### config.mk
export PLATFORM = asap7
export DESIGN_NAME = apb5_req_arbiter
export DESIGN_NICKNAME = d
export VERILOG_FILES = /design/src/rtl/apb5_req_arbiter.sv
export SDC_FILE = /design/constraint.sdc
export NUM_CORES = 1
export LEC_CHECK = 0
export BUFFER_PORTS_ARGS = -buffer_cell BUFx2_ASAP7_75t_R
export CAP_MARGIN = 20
export CORE_MARGIN = 1.2
export CORE_UTILIZATION = 48
export CORNER = BC
export CTS_CLUSTER_DIAMETER = 20
export DETAILED_ROUTE_END_ITERATION = 10
export GPL_TIMING_DRIVEN = 0
export PLACE_DENSITY = 0.78
export SKIP_LAST_GASP = 1
export SYNTH_ARGS = -nofsm -noshare
export SYNTH_HDL_FRONTEND = slang
export SYNTH_SLANG_ARGS = --single-unit
### constraint.sdc
# times in ps, capacitances in fF
create_clock -name PCLK -period 635 [get_ports PCLK]
set_clock_uncertainty 10 [all_clocks]
set_input_delay 127 -clock PCLK [delete_from_list [all_inputs] [get_ports PCLK]]
set_output_delay 127 -clock PCLK [all_outputs]
set_load 2 [all_outputs]
### src/rtl/apb5_req_arbiter.sv
// Two-requester round-robin arbiter driving one APB5 manager port.
// Ports: PCLK/PRESET (async, active-high); req_* command channel per
// requester (slice i = requester i) with combinational one-hot req_ready;
// rsp_* one-cycle response pulse with shared rdata/slverr; P* APB5
// manager signals. Optional PWAKEUP output when APB5_ARB_WAKEUP_EN is
// defined (default build: absent).
module apb5_req_arbiter #(
  parameter int ADDR_WIDTH = 32,
  parameter int DATA_WIDTH = 32
) (
  input  logic                      PCLK,
  input  logic                      PRESET,
  input  logic [1:0]                req_valid,
  output logic [1:0]                req_ready,
  input  logic [2*ADDR_WIDTH-1:0]   req_addr,
  input  logic [1:0]                req_write,
  input  logic [2*DATA_WIDTH-1:0]   req_wdata,
  input  logic [2*DATA_WIDTH/8-1:0] req_strb,
  input  logic [5:0]                req_prot,
  output logic [1:0]                rsp_valid,
  output logic [DATA_WIDTH-1:0]     rsp_rdata,
  output logic                      rsp_slverr,
  output logic                      PSEL,
  output logic                      PENABLE,
  output logic                      PWRITE,
  output logic [ADDR_WIDTH-1:0]     PADDR,
  output logic [DATA_WIDTH-1:0]     PWDATA,
  output logic [DATA_WIDTH/8-1:0]   PSTRB,
  output logic [2:0]                PPROT,
  input  logic [DATA_WIDTH-1:0]     PRDATA,
  input  logic                      PREADY,
  input  logic                      PSLVERR
`ifdef APB5_ARB_WAKEUP_EN
  ,
  output logic                      PWAKEUP
`endif
);

  localparam int AW = ADDR_WIDTH;
  localparam int DW = DATA_WIDTH;
  localparam int SW = DATA_WIDTH / 8;

  typedef enum logic [1:0] {
    IDLE,
    SETUP,
    ACCESS
  } state_t;

  state_t          state_q, state_d;
  logic            grant_q, grant_d;
  logic [AW-1:0]   paddr_q;
  logic            pwrite_q;
  logic [DW-1:0]   pwdata_q;
  logic [SW-1:0]   pstrb_q;
  logic [2:0]      pprot_q;
  logic [1:0]      rsp_valid_q;
  logic [DW-1:0]   rsp_rdata_q;
  logic            rsp_slverr_q;

  logic            done;
  logic            accept;
  logic            win;
  logic [1:0]      cand;
  logic [AW-1:0]   sel_addr;
  logic            sel_write;
  logic [DW-1:0]   sel_wdata;
  logic [SW-1:0]   sel_strb;
  logic [2:0]      sel_prot;

  always_comb begin
    done = (state_q == ACCESS) && PREADY;
    // The requester finishing this cycle may not re-win immediately.
    cand = req_valid;
    if (done) cand[grant_q] = 1'b0;
    // grant_q doubles as last_grant for round-robin.
    win = (cand == 2'b11) ? ~grant_q : cand[1];
    req_ready = 2'b00;
    if (!PRESET && (state_q == IDLE || done) && cand != 2'b00)
      req_ready[win] = 1'b1;
    accept = |req_ready;

    sel_addr  = win ? req_addr[2*AW-1:AW] : req_addr[AW-1:0];
    sel_write = win ? req_write[1] : req_write[0];
    sel_wdata = win ? req_wdata[2*DW-1:DW] : req_wdata[DW-1:0];
    sel_strb  = win ? req_strb[2*SW-1:SW] : req_strb[SW-1:0];
    sel_prot  = win ? req_prot[5:3] : req_prot[2:0];

    state_d = state_q;
    grant_d = accept ? win : grant_q;
    unique case (state_q)
      IDLE:    if (accept) state_d = SETUP;
      SETUP:   state_d = ACCESS;
      ACCESS:  if (PREADY) state_d = accept ? SETUP : IDLE;
      default: state_d = IDLE;
    endcase
  end

  always_ff @(posedge PCLK or posedge PRESET) begin
    if (PRESET) begin
      state_q      <= IDLE;
      grant_q      <= 1'b1;
      paddr_q      <= '0;
      pwrite_q     <= 1'b0;
      pwdata_q     <= '0;
      pstrb_q      <= '0;
      pprot_q      <= '0;
      rsp_valid_q  <= 2'b00;
      rsp_rdata_q  <= '0;
      rsp_slverr_q <= 1'b0;
    end else begin
      state_q <= state_d;
      grant_q <= grant_d;
      if (accept) begin
        paddr_q  <= sel_addr;
        pwrite_q <= sel_write;
        pwdata_q <= sel_wdata;
        pstrb_q  <= sel_write ? sel_strb : '0;
        pprot_q  <= sel_prot;
      end
      rsp_valid_q <= 2'b00;
      if (done) begin
        rsp_valid_q[grant_q] <= 1'b1;
        rsp_rdata_q  <= pwrite_q ? '0 : PRDATA;
        rsp_slverr_q <= PSLVERR;
      end
    end
  end

`ifdef APB5_ARB_WAKEUP_EN
  logic wake_q, wake_d;

  always_comb wake_d = (|req_valid) || (state_q != IDLE);

  always_ff @(posedge PCLK or posedge PRESET) begin
    if (PRESET) wake_q <= 1'b0;
    else        wake_q <= wake_d;
  end

  assign PWAKEUP = wake_q;
`endif

  assign PSEL       = (state_q != IDLE);
  assign PENABLE    = (state_q == ACCESS);
  assign PWRITE     = pwrite_q;
  assign PADDR      = paddr_q;
  assign PWDATA     = pwdata_q;
  assign PSTRB      = pstrb_q;
  assign PPROT      = pprot_q;
  assign rsp_valid  = rsp_valid_q;
  assign rsp_rdata  = rsp_rdata_q;
  assign rsp_slverr = rsp_slverr_q;

endmodule

==> flow_summary.yaml, run 1 <==
outcome:
  status: "complete, no violations"
grt:
  grt_pass1_wl_microns: 3138
  gr-total-overflow: 0
  grt_pass1_vias: 6207
  grt_max_degree: 49
  use_m3_pct: 18.32
  grt_usage_pct: 10.77
  grt_use_m2_pct: 22.41
  grtUsagem4_pct: 5.465
  busiest_layer: "M2"
pwr:
  p_per_area_nw_per_um2: 10300
  ir_drop_mv: 2.673
  p_leak_nw: 50.94
timing:
  maxSlewHeadroom_pct: 75.64
  slew_viol_final: 0
  setup_viol: 0
  rsz0062_at_grt: "false"
  whs_ps: 37.85
  min_period_ps: 423.7
  hold_viol: 0
  max_freq_mhz: 2360
  fin_ws_ps: 211.3
  tightest_slew_ps: 77.94
  finalCritPeriodShare_pct: 66.72
worst_setup_path:
  worst-path-max-fanout: 10
  r2r_slack_ps: 394
  end_kind: "output pin"
  worstPathRequired_ps: 498
  cp.arrival_ps: 287
  cp-start-kind: "primary input"
  critPathKind: "primary input to output pin"
min_path:
  hp-class: "flip-flop to flip-flop"
routing:
  antenna_left: 0
  wl_microns: 2061
  drcViolationCount: 0
  via_per_inst: 6.309
  first_iter_violations: 240
  first_pass_iters: 4
  num_vias: 6561
  wl_per_cell_microns: 1.982
logic_synthesis:
  synth_area_leaders: "DFFASRHQNx1, AO21x1, OA22x2"
  yosys.area.top_type_share_pct: 53.46
  yosysTopAreaCell: "DFFASRHQNx1"
  yosysMostFrequentCell: "INVx1"
  ys_warn_count: 1
  yosysUniqueCellTypes: 22
  synth_cells: 529
  seq_area_frac_synth_pct: 53.46
  ys_seq_elements: 110
  synth_commonest_cells: "INVx1, DFFASRHQNx1, AO21x1"
  synth_flop_cell: "DFFASRHQNx1"
  syn_area_sq_um: 78.00
  synthArstFlopShare_pct: 100.0
  avgSynthCellArea_sq_um: 0.1475
clocking:
  cts_resized: 0
  cts_sinks: 110
  htree_levels: 3
  insertion_delay_ps: 50
  post-cts-setup-buffers: 0
  clk_pin_slew_ps: 23
  ctsHoldBuffers: 0
  cts_buffers: 9
  cts_tree: "done"
  cts_root_buf: "BUFx4"
  max-clock-path-buffers: 2
cells_and_area:
  syn_to_final_growth_pct: 40.11
  instances_no_fill: 1040
  final_layout_size_suffix_gt1_share_pct: 50.42
  diodes: 0
  fillers: 912
  final_nets: 1125
placement:
  dp.cells: 1024
  portBuffers: 292
  place_congestion: 0.5948
  dp_hpwl_microns: 1648
  pre_cts_ws_ps: 213.2
job:
  drv_cap: 0
floorplanning:
  die_area_sq_um: 229.4
  rows: 46
  core_area_sq_um: 157.6
  fp.dieH_microns: 15.15
  io_pins: 293
  die_x_microns: 15.15
  initial_utilization_pct: 49.49
-- layout by cell type, fill, tap and decap left out, types with 2 or more instances in the layout --
cell / synthesis / layout
DFFASRHQNx1: 110 / 110
AND4x1: 5 / 5
OR3x1: 2 / 2
AND2x2: 53 / 53
INVx2: 2 / 2
INVx5: 0 / 2
BUFx4: 0 / 9
OA22x2: 50 / 50
OA21x2: 3 / 3
INVx1: 114 / 113
BUFx6f: 2 / 2
INVx3: 0 / 2
AO21x1: 85 / 85
AO222x2: 18 / 18
AND3x1: 35 / 35
BUFx16f: 0 / 2
AO221x1: 5 / 5
BUFx3: 10 / 10
NAND2x1: 3 / 3
TIEHIx1: 1 / 110
BUFx2: 26 / 319
-- sequential cells by signal, indices dropped and copies added, names as in the netlist --
| name | flops |
|---|---|
| grant_q | 1 |
| PWDATA | 32 |
| rsp_slverr | 1 |
| rsp_valid | 2 |
| PWRITE | 1 |
| rsp_rdata | 32 |
| PADDR | 32 |
| PPROT | 3 |
| PSTRB | 4 |
| state_q | 2 |
-- kinds of logic after synthesis --
family	count (synthesis)	share of synthesized area (%)
other	1	0.05607
AOI/OAI and AO/OA	162	24.39
and+or+nand+nor	102	11.63
DFF	110	53.46
buffers and inverters	154	10.47
-- per-stage QoR --
step           util, %  TNS (ps)  cell area [sq um]   power, W
5_1_grt          69.34         0              109.3   0.001167
4_1_cts          69.34         0              109.3   0.001133
3_3_place_gp     67.72    -85.16              106.7  0.0009959
6_report         69.34         0              109.3   0.001126
2_1_floorplan        -         0              82.77  0.0008047
3_5_place_dp     68.15         0              107.4  0.0009966
-- critical path, stage by stage --
cell	delay, ps
BUFx2	15
INVx1	10
OR4x1	36
NAND2x1	35
AND2x4	25
BUFx6f	18
BUFx2	16
-- final timing paths --
path                                     from       endpoint  cells past startpoint
max in group asynchronous              PRESET     PWDATA[14]                      4
worst max register to register     state_q[0]     PWDATA[19]                      6
worst min register to register  rsp_rdata[16]  rsp_rdata[16]                      2
worst min-delay path            rsp_rdata[16]  rsp_rdata[16]                      2
min in group asynchronous              PRESET     state_q[1]                      2
worst max-delay path                   PREADY   req_ready[0]                      7
-- power breakdown --
group	total, W	leakage (nW)	internal, W	switching [W]
combinational	0.000544	37.0	0.000272	0.000271
clock	0.000141	1.27	0.0000498	0.0000908
sequential	0.000442	12.7	0.000406	0.0000363
-- final cells by class --
type	instances	area, sq um	share of cell area [%]
Timing Repair Buffer	294	21.93	20.06
Multi-Input combinational cell	264	28.10	25.71
Clock buffer	11	1.166	1.067
Tie cell	110	4.811	4.402
Tap cell	92	2.683	2.455
Buffer	38	3.062	2.801
Clock inverter	5	0.7144	0.6537
Inverter	116	5.132	4.696
Sequential cell	110	41.70	38.15
-- metal layers --
metal,part of all wire [%],routed length (microns)
M7,0,0
M6,0,0
M5,12,252
M4,14,291
M3,41,849
M2,32,667
No activity file was read; power rests on OpenSTA's default activity.
==> run 2, diff against run 1 <==
--- a/config.mk
+++ b/config.mk
@@ -8,12 +8,12 @@
 export BUFFER_PORTS_ARGS = -buffer_cell BUFx2_ASAP7_75t_R
 export CAP_MARGIN = 20
 export CORE_MARGIN = 1.2
-export CORE_UTILIZATION = 48
+export CORE_UTILIZATION = 44
 export CORNER = BC
 export CTS_CLUSTER_DIAMETER = 20
 export DETAILED_ROUTE_END_ITERATION = 10
 export GPL_TIMING_DRIVEN = 0
-export PLACE_DENSITY = 0.78
+export PLACE_DENSITY = 0.75
 export SKIP_LAST_GASP = 1
 export SYNTH_ARGS = -nofsm -noshare
 export SYNTH_HDL_FRONTEND = slang
==> constraint.sdc (replaced) <==
# times in ps, capacitances in fF
create_clock -name PCLK -period 350 [get_ports PCLK]
set_clock_uncertainty 10 [all_clocks]
set_input_delay 70 -clock PCLK [delete_from_list [all_inputs] [get_ports PCLK]]
set_output_delay 70 -clock PCLK [all_outputs]
set_load 2 [all_outputs]
==> run 2 against run 1 <==
Against the previous run: setup slack lost 190 ps; wire length grew 3.8%; sequential share of layout area shrank 0.096 points; critical endpoint unchanged.
==> flow_summary.yaml, run 2 (synthesis results as in run 1) <==
floorplanning:
  die_area_sq_um: 246.9
  fp.dieH_microns: 15.71
  core_area_sq_um: 171.5
  die_x_microns: 15.71
  initial_utilization_pct: 45.49
  io_pins: 293
  rows: 48
worst_setup_path:
  path_cells: "INVx1 -> OR4x1 -> NAND2x2 -> AND2x4 -> BUFx6f -> BUFx2"
  critPathKind: "flip-flop to output pin"
  end_kind: "output pin"
  max_stage_delay_ps: 57
  r2r_slack_ps: 114
  worstPathRequired_ps: 270
  cp.arrival_ps: 252
  cp-start-kind: "flip-flop"
  crit_family: "simple AND/OR/NAND/NOR gates"
  slowest_stage: "DFFASRHQNx1"
  critPathBufInv: 3
  worst-path-max-fanout: 10
clocking:
  max-clock-path-buffers: 2
  cts_tree: "done"
  clk_pin_slew_ps: 23
  insertion_delay_ps: 51
  cts_root_buf: "BUFx4"
  cts_sinks: 110
  htree_levels: 3
  cts_buffers: 9
routing:
  antenna_left: 0
  first_pass_iters: 3
  drcViolationCount: 0
  num_vias: 6626
  wl_microns: 2139
  wl_per_cell_microns: 2.051
  via_per_inst: 6.353
  first_iter_violations: 142
timing:
  min_period_ps: 332.2
  setup_viol: 0
  hold_viol: 0
  tightest_slew_ps: 137.7
  whs_ps: 22.05
  finalCritPeriodShare_pct: 94.93
  max_freq_mhz: 3010
  fin_ws_ps: 17.76
  slew_viol_final: 0
  rsz0062_at_grt: "false"
  maxSlewHeadroom_pct: 56.96
pwr:
  ir_drop_mv: 4.624
  p_leak_nw: 50.94
  p_per_area_nw_per_um2: 18900
outcome:
  status: "complete, no violations"
grt:
  gr-total-overflow: 0
  grt_max_degree: 58
  grt_pass1_vias: 6333
  grt_usage_pct: 10.32
  grt_pass1_wl_microns: 3226
cells_and_area:
  layout_common_cells: "BUFx2, INVx1, DFFASRHQNx1, TIEHIx1, AO21x1"
  finish.utilization_pct: 63.90
  final_layout_size_suffix_gt1_share_pct: 50.48
  syn_to_final_growth_pct: 40.47
  diodes: 0
  fillers: 994
  final_nets: 1124
  final_common_cell: "BUFx2"
placement:
  place_congestion: 0.5662
  dp_hpwl_microns: 1699
  portBuffers: 292
  pre_cts_ws_ps: 24.69
job:
  drv_cap: 0
min_path:
  hp-class: "primary input to flip-flop"
run 2: cell types whose count changed in the layout (fill, tap and decap cells not counted), sizes merged:
cell     before  now
CKINVDC       1    2
INV         120  118
run 2: power by group:
group	switching [W]	internal, W	total [W]	leakage (nW)
clock network	0.000167	0.000114	0.000281	1.53
logic	0.000494	0.000493	0.000987	36.7
registers	0.0000661	0.000736	0.000802	12.7
run 2: layer usage:
| metal | GRT usage (%) | wire (microns) |
|---|---|---|
| M2 | 20.92 | 719 |
| M3 | 18.38 | 901 |
| M4 | 4.808 | 253 |
| M5 | 7.433 | 264 |
| M6 | 0 | 0 |
| M7 | 0 | 0 |
run 2: area by class of cell:
type / instances / area, sq um / share of cell area, %
inverter: 116 / 5.132 / 4.684
timing repair buffer: 293 / 21.61 / 19.72
sequential: 110 / 41.70 / 38.06
multi-input combinational: 264 / 28.15 / 25.70
clock inverter: 4 / 0.8456 / 0.7718
tap: 96 / 2.799 / 2.555
tie: 110 / 4.811 / 4.391
clock buffer: 12 / 1.458 / 1.331
buffer: 38 / 3.062 / 2.794
run 2: per-stage QoR:
step / setup TNS, ps / instance area, sq um / total power [W] / std cells
2_1_floorplan: 0 / 82.80 / 0.001457 / 638
3_3_place_gp: -33.26 / 106.9 / 0.001804 / 1026
3_5_place_dp: 0 / 107.2 / 0.001810 / 1027
4_1_cts: 0 / 109.5 / 0.002083 / 1043
5_1_grt: 0 / 109.6 / 0.002146 / 1043
6_report: 0 / 109.6 / 0.002071 / 1043
run 2: final timing paths:
check	cells past startpoint	startpoint	to
max in group asynchronous	3	PRESET	PWDATA[1]
min reg2reg	2	rsp_rdata[21]	rsp_rdata[21]
max reg2reg	9	state_q[1]	PWDATA[8]
min	2	req_addr[34]	PADDR[2]
max	6	state_q[0]	req_ready[0]
min in group asynchronous	2	PRESET	state_q[1]
run 2: worst register-to-register path, stage delays in order, from the launching register on:
cell and delay (ps):
DFFASRHQNx1 45, BUFx6f 18, INVx2 8, AND3x1 17
BUFx3 18, AO221x1 26, BUFx3 23, BUFx3 25
AO21x1 15, OA22x2 16
run 2: what timing repair did:
item | CTS | global route
hold buffers | 0 | 0
setup endpoints to repair | 0 | 1
gates resized for setup | 0 | 1
setup buffers | 0 | 0
==> run 3, diff against run 2 <==
--- a/config.mk
+++ b/config.mk
@@ -7,13 +7,13 @@
 export LEC_CHECK = 0
 export BUFFER_PORTS_ARGS = -buffer_cell BUFx2_ASAP7_75t_R
 export CAP_MARGIN = 20
-export CORE_MARGIN = 1.2
-export CORE_UTILIZATION = 44
+export CORE_MARGIN = 1
+export CORE_UTILIZATION = 48
 export CORNER = BC
 export CTS_CLUSTER_DIAMETER = 20
 export DETAILED_ROUTE_END_ITERATION = 10
 export GPL_TIMING_DRIVEN = 0
-export PLACE_DENSITY = 0.75
+export PLACE_DENSITY = 0.78
 export SKIP_LAST_GASP = 1
 export SYNTH_ARGS = -nofsm -noshare
 export SYNTH_HDL_FRONTEND = slang
==> constraint.sdc (replaced) <==
# times in ps, capacitances in fF
create_clock -name PCLK -period 320 [get_ports PCLK]
set_clock_uncertainty 10 [all_clocks]
set_input_delay 64 -clock PCLK [delete_from_list [all_inputs] [get_ports PCLK]]
set_output_delay 64 -clock PCLK [all_outputs]
set_load 2 [all_outputs]
==> run 3 against run 2 <==
Against the previous run: sequential power rose by 9.1%; sequential share of layout area down 0.11 points; clock power rose by 12%; critical endpoint unchanged.
==> flow_summary.yaml, run 3 (synthesis results as in run 1) <==
placement:
  dp_hpwl_microns: 1607
  dp.cells: 1024
  portBuffers: 292
  dpl_cell_area_sq_um: 107.4
  pre_cts_ws_ps: 6.879
  place_congestion: 0.5698
grt:
  grt_use_m2_pct: 22.18
  grt_pass1_vias: 6280
  use_m3_pct: 20.79
  grt_pass1_wl_microns: 3043
  grt_max_degree: 43
  busiest_layer: "M2"
  grtUsagem4_pct: 5.985
  gr-total-overflow: 0
  grt_usage_pct: 11.15
cells_and_area:
  instances_no_fill: 1041
  layout_common_cells: "BUFx2, INVx1, DFFASRHQNx1, TIEHIx1, AO21x1"
  finish.utilization_pct: 69.72
  final_nets: 1126
  diodes: 0
  final_layout_size_suffix_gt1_share_pct: 50.58
  design_area_sq_um: 109.9
  syn_to_final_growth_pct: 40.88
  final_common_cell: "BUFx2"
timing:
  maxSlewHeadroom_pct: 76.49
  fin_ws_ps: 13.28
  slew_viol_final: 0
  setup_viol: 0
  finalCritPeriodShare_pct: 95.85
  tightest_slew_ps: 75.23
  hold_viol: 0
  max_freq_mhz: 3260
  min_period_ps: 306.7
  rsz0062_at_grt: "false"
clocking:
  cts_sinks: 110
  clk_pin_slew_ps: 24
  cts_tree: "done"
  ctsHoldBuffers: 0
  cts_root_buf: "BUFx4"
  insertion_delay_ps: 50
  cts_buffers: 9
  htree_levels: 3
  max-clock-path-buffers: 2
routing:
  via_per_inst: 6.336
  wl_m3_microns: 877
  route.m4.wl_microns: 307
  num_vias: 6596
  antenna_left: 0
  first_pass_iters: 3
  wl_microns: 2010
  drcViolationCount: 0
  m2Wirelength_microns: 624
  first_iter_violations: 215
  wl_per_cell_microns: 1.931
floorplanning:
  die_area_sq_um: 217.5
  fp.dieH_microns: 14.75
  initial_utilization_pct: 49.49
  rows: 46
  die_x_microns: 14.75
  io_pins: 293
  core_area_sq_um: 157.6
pwr:
  internal_power_w: 0.001480
  clockPowerShare_pct: 13.9
  p_per_area_nw_per_um2: 20670
  swShare_pct: 34.81
  combPwrFrac_pct: 47.6
  p_seq_share_pct: 38.5
  p_switching_w: 0.0007904
  p_leak_nw: 51.40
  ir_drop_mv: 4.679
worst_setup_path:
  end_kind: "output pin"
  worst-path-max-fanout: 19
  critPathKind: "flip-flop to output pin"
  cp.arrival_ps: 233
  worstPathRequired_ps: 246
  cp-start-kind: "flip-flop"
min_path:
  hp-class: "primary input to flip-flop"
outcome:
  status: "complete, no violations"
job:
  drv_cap: 0
-- run 3: changes by cell type in the layout (fill, tap and decap cells not counted) --
cell          delta
BUFx3            +2
BUFx16f          +1
BUFx2            -1
BUFx6f           -1
BUFx8            +1
CKINVDCx5p33     +1
CKINVDCx6p67     -1
INVx4            -1
INVx5            +1
-- run 3: worst max-delay path, cell delays in order, from the launching register on --
cell and delay, ps:
DFFASRHQNx1 45, BUFx6f 18, INVx2 7, AND3x1 17
BUFx3 17, AO221x1 24, INVx2 8, AND2x4 22
BUFx2 20
-- run 3: power by group through the flow --
stage	registers [W]	logic (W)	clock network, W
4_1_cts	0.000876	0.00109	0.000318
3_5_place_dp	0.000894	0.00108	0
5_1_grt	0.000885	0.00113	0.000332
6_report	0.000875	0.00108	0.000316
2_1_floorplan	0.000887	0.000707	0
3_3_place_gp	0.000893	0.00107	0
-- run 3: worst paths after layout --
| check | start | endpoint | slack (ps) | depth (start not counted) |
|---|---|---|---|---|
| min in group asynchronous | PRESET | PWDATA[26] | 16 | 2 |
| max reg2reg | state_q[1] | PWDATA[20] | 88 | 9 |
| max | state_q[1] | req_ready[0] | 13 | 8 |
| min reg2reg | rsp_rdata[10] | rsp_rdata[10] | 38 | 2 |
| max in group asynchronous | PRESET | PWDATA[12] | 221 | 3 |
| min | req_addr[36] | PADDR[4] | 15 | 2 |
-- run 3: what timing repair did --
action                                  in CTS  in global routing
pin swaps                                    0                  1
setup buffers                                2                  0
hold endpoints to repair                     0                  0
endpoints found under the setup margin       1                  2
gates resized for setup                      1                  1
-- run 3: metal layers --
layer / vias up / part of all wire [%]
M7: - / 0
M6: 0 / 0
M5: 2 / 10
M4: 190 / 15
M3: 585 / 44
M2: 3338 / 31
M1: 2481 / -
-- run 3: per-stage QoR --
| step | total power [W] | TNS (ps) | hold slack [ps] |
|---|---|---|---|
| after floorplan | 0.001593 | 0 | 42.59 |
| after global placement | 0.001967 | -110.8 | 37.69 |
| after detailed placement | 0.001974 | 0 | 37.54 |
| after CTS | 0.002281 | 0 | 14.60 |
| after global routing | 0.002346 | 0 | 12.14 |
| final | 0.002271 | 0 | 15.39 |
-- run 3: cell type report --
cell class	count	area, sq um
tap	92	2.683
sequential	110	41.70
clock inverter	4	0.8165
tie	110	4.811
timing repair buffer	296	22.10
fill	947	47.72
multi-input combinational	264	28.15
clock buffer	12	1.560
inverter	116	5.147
buffer	37	2.916
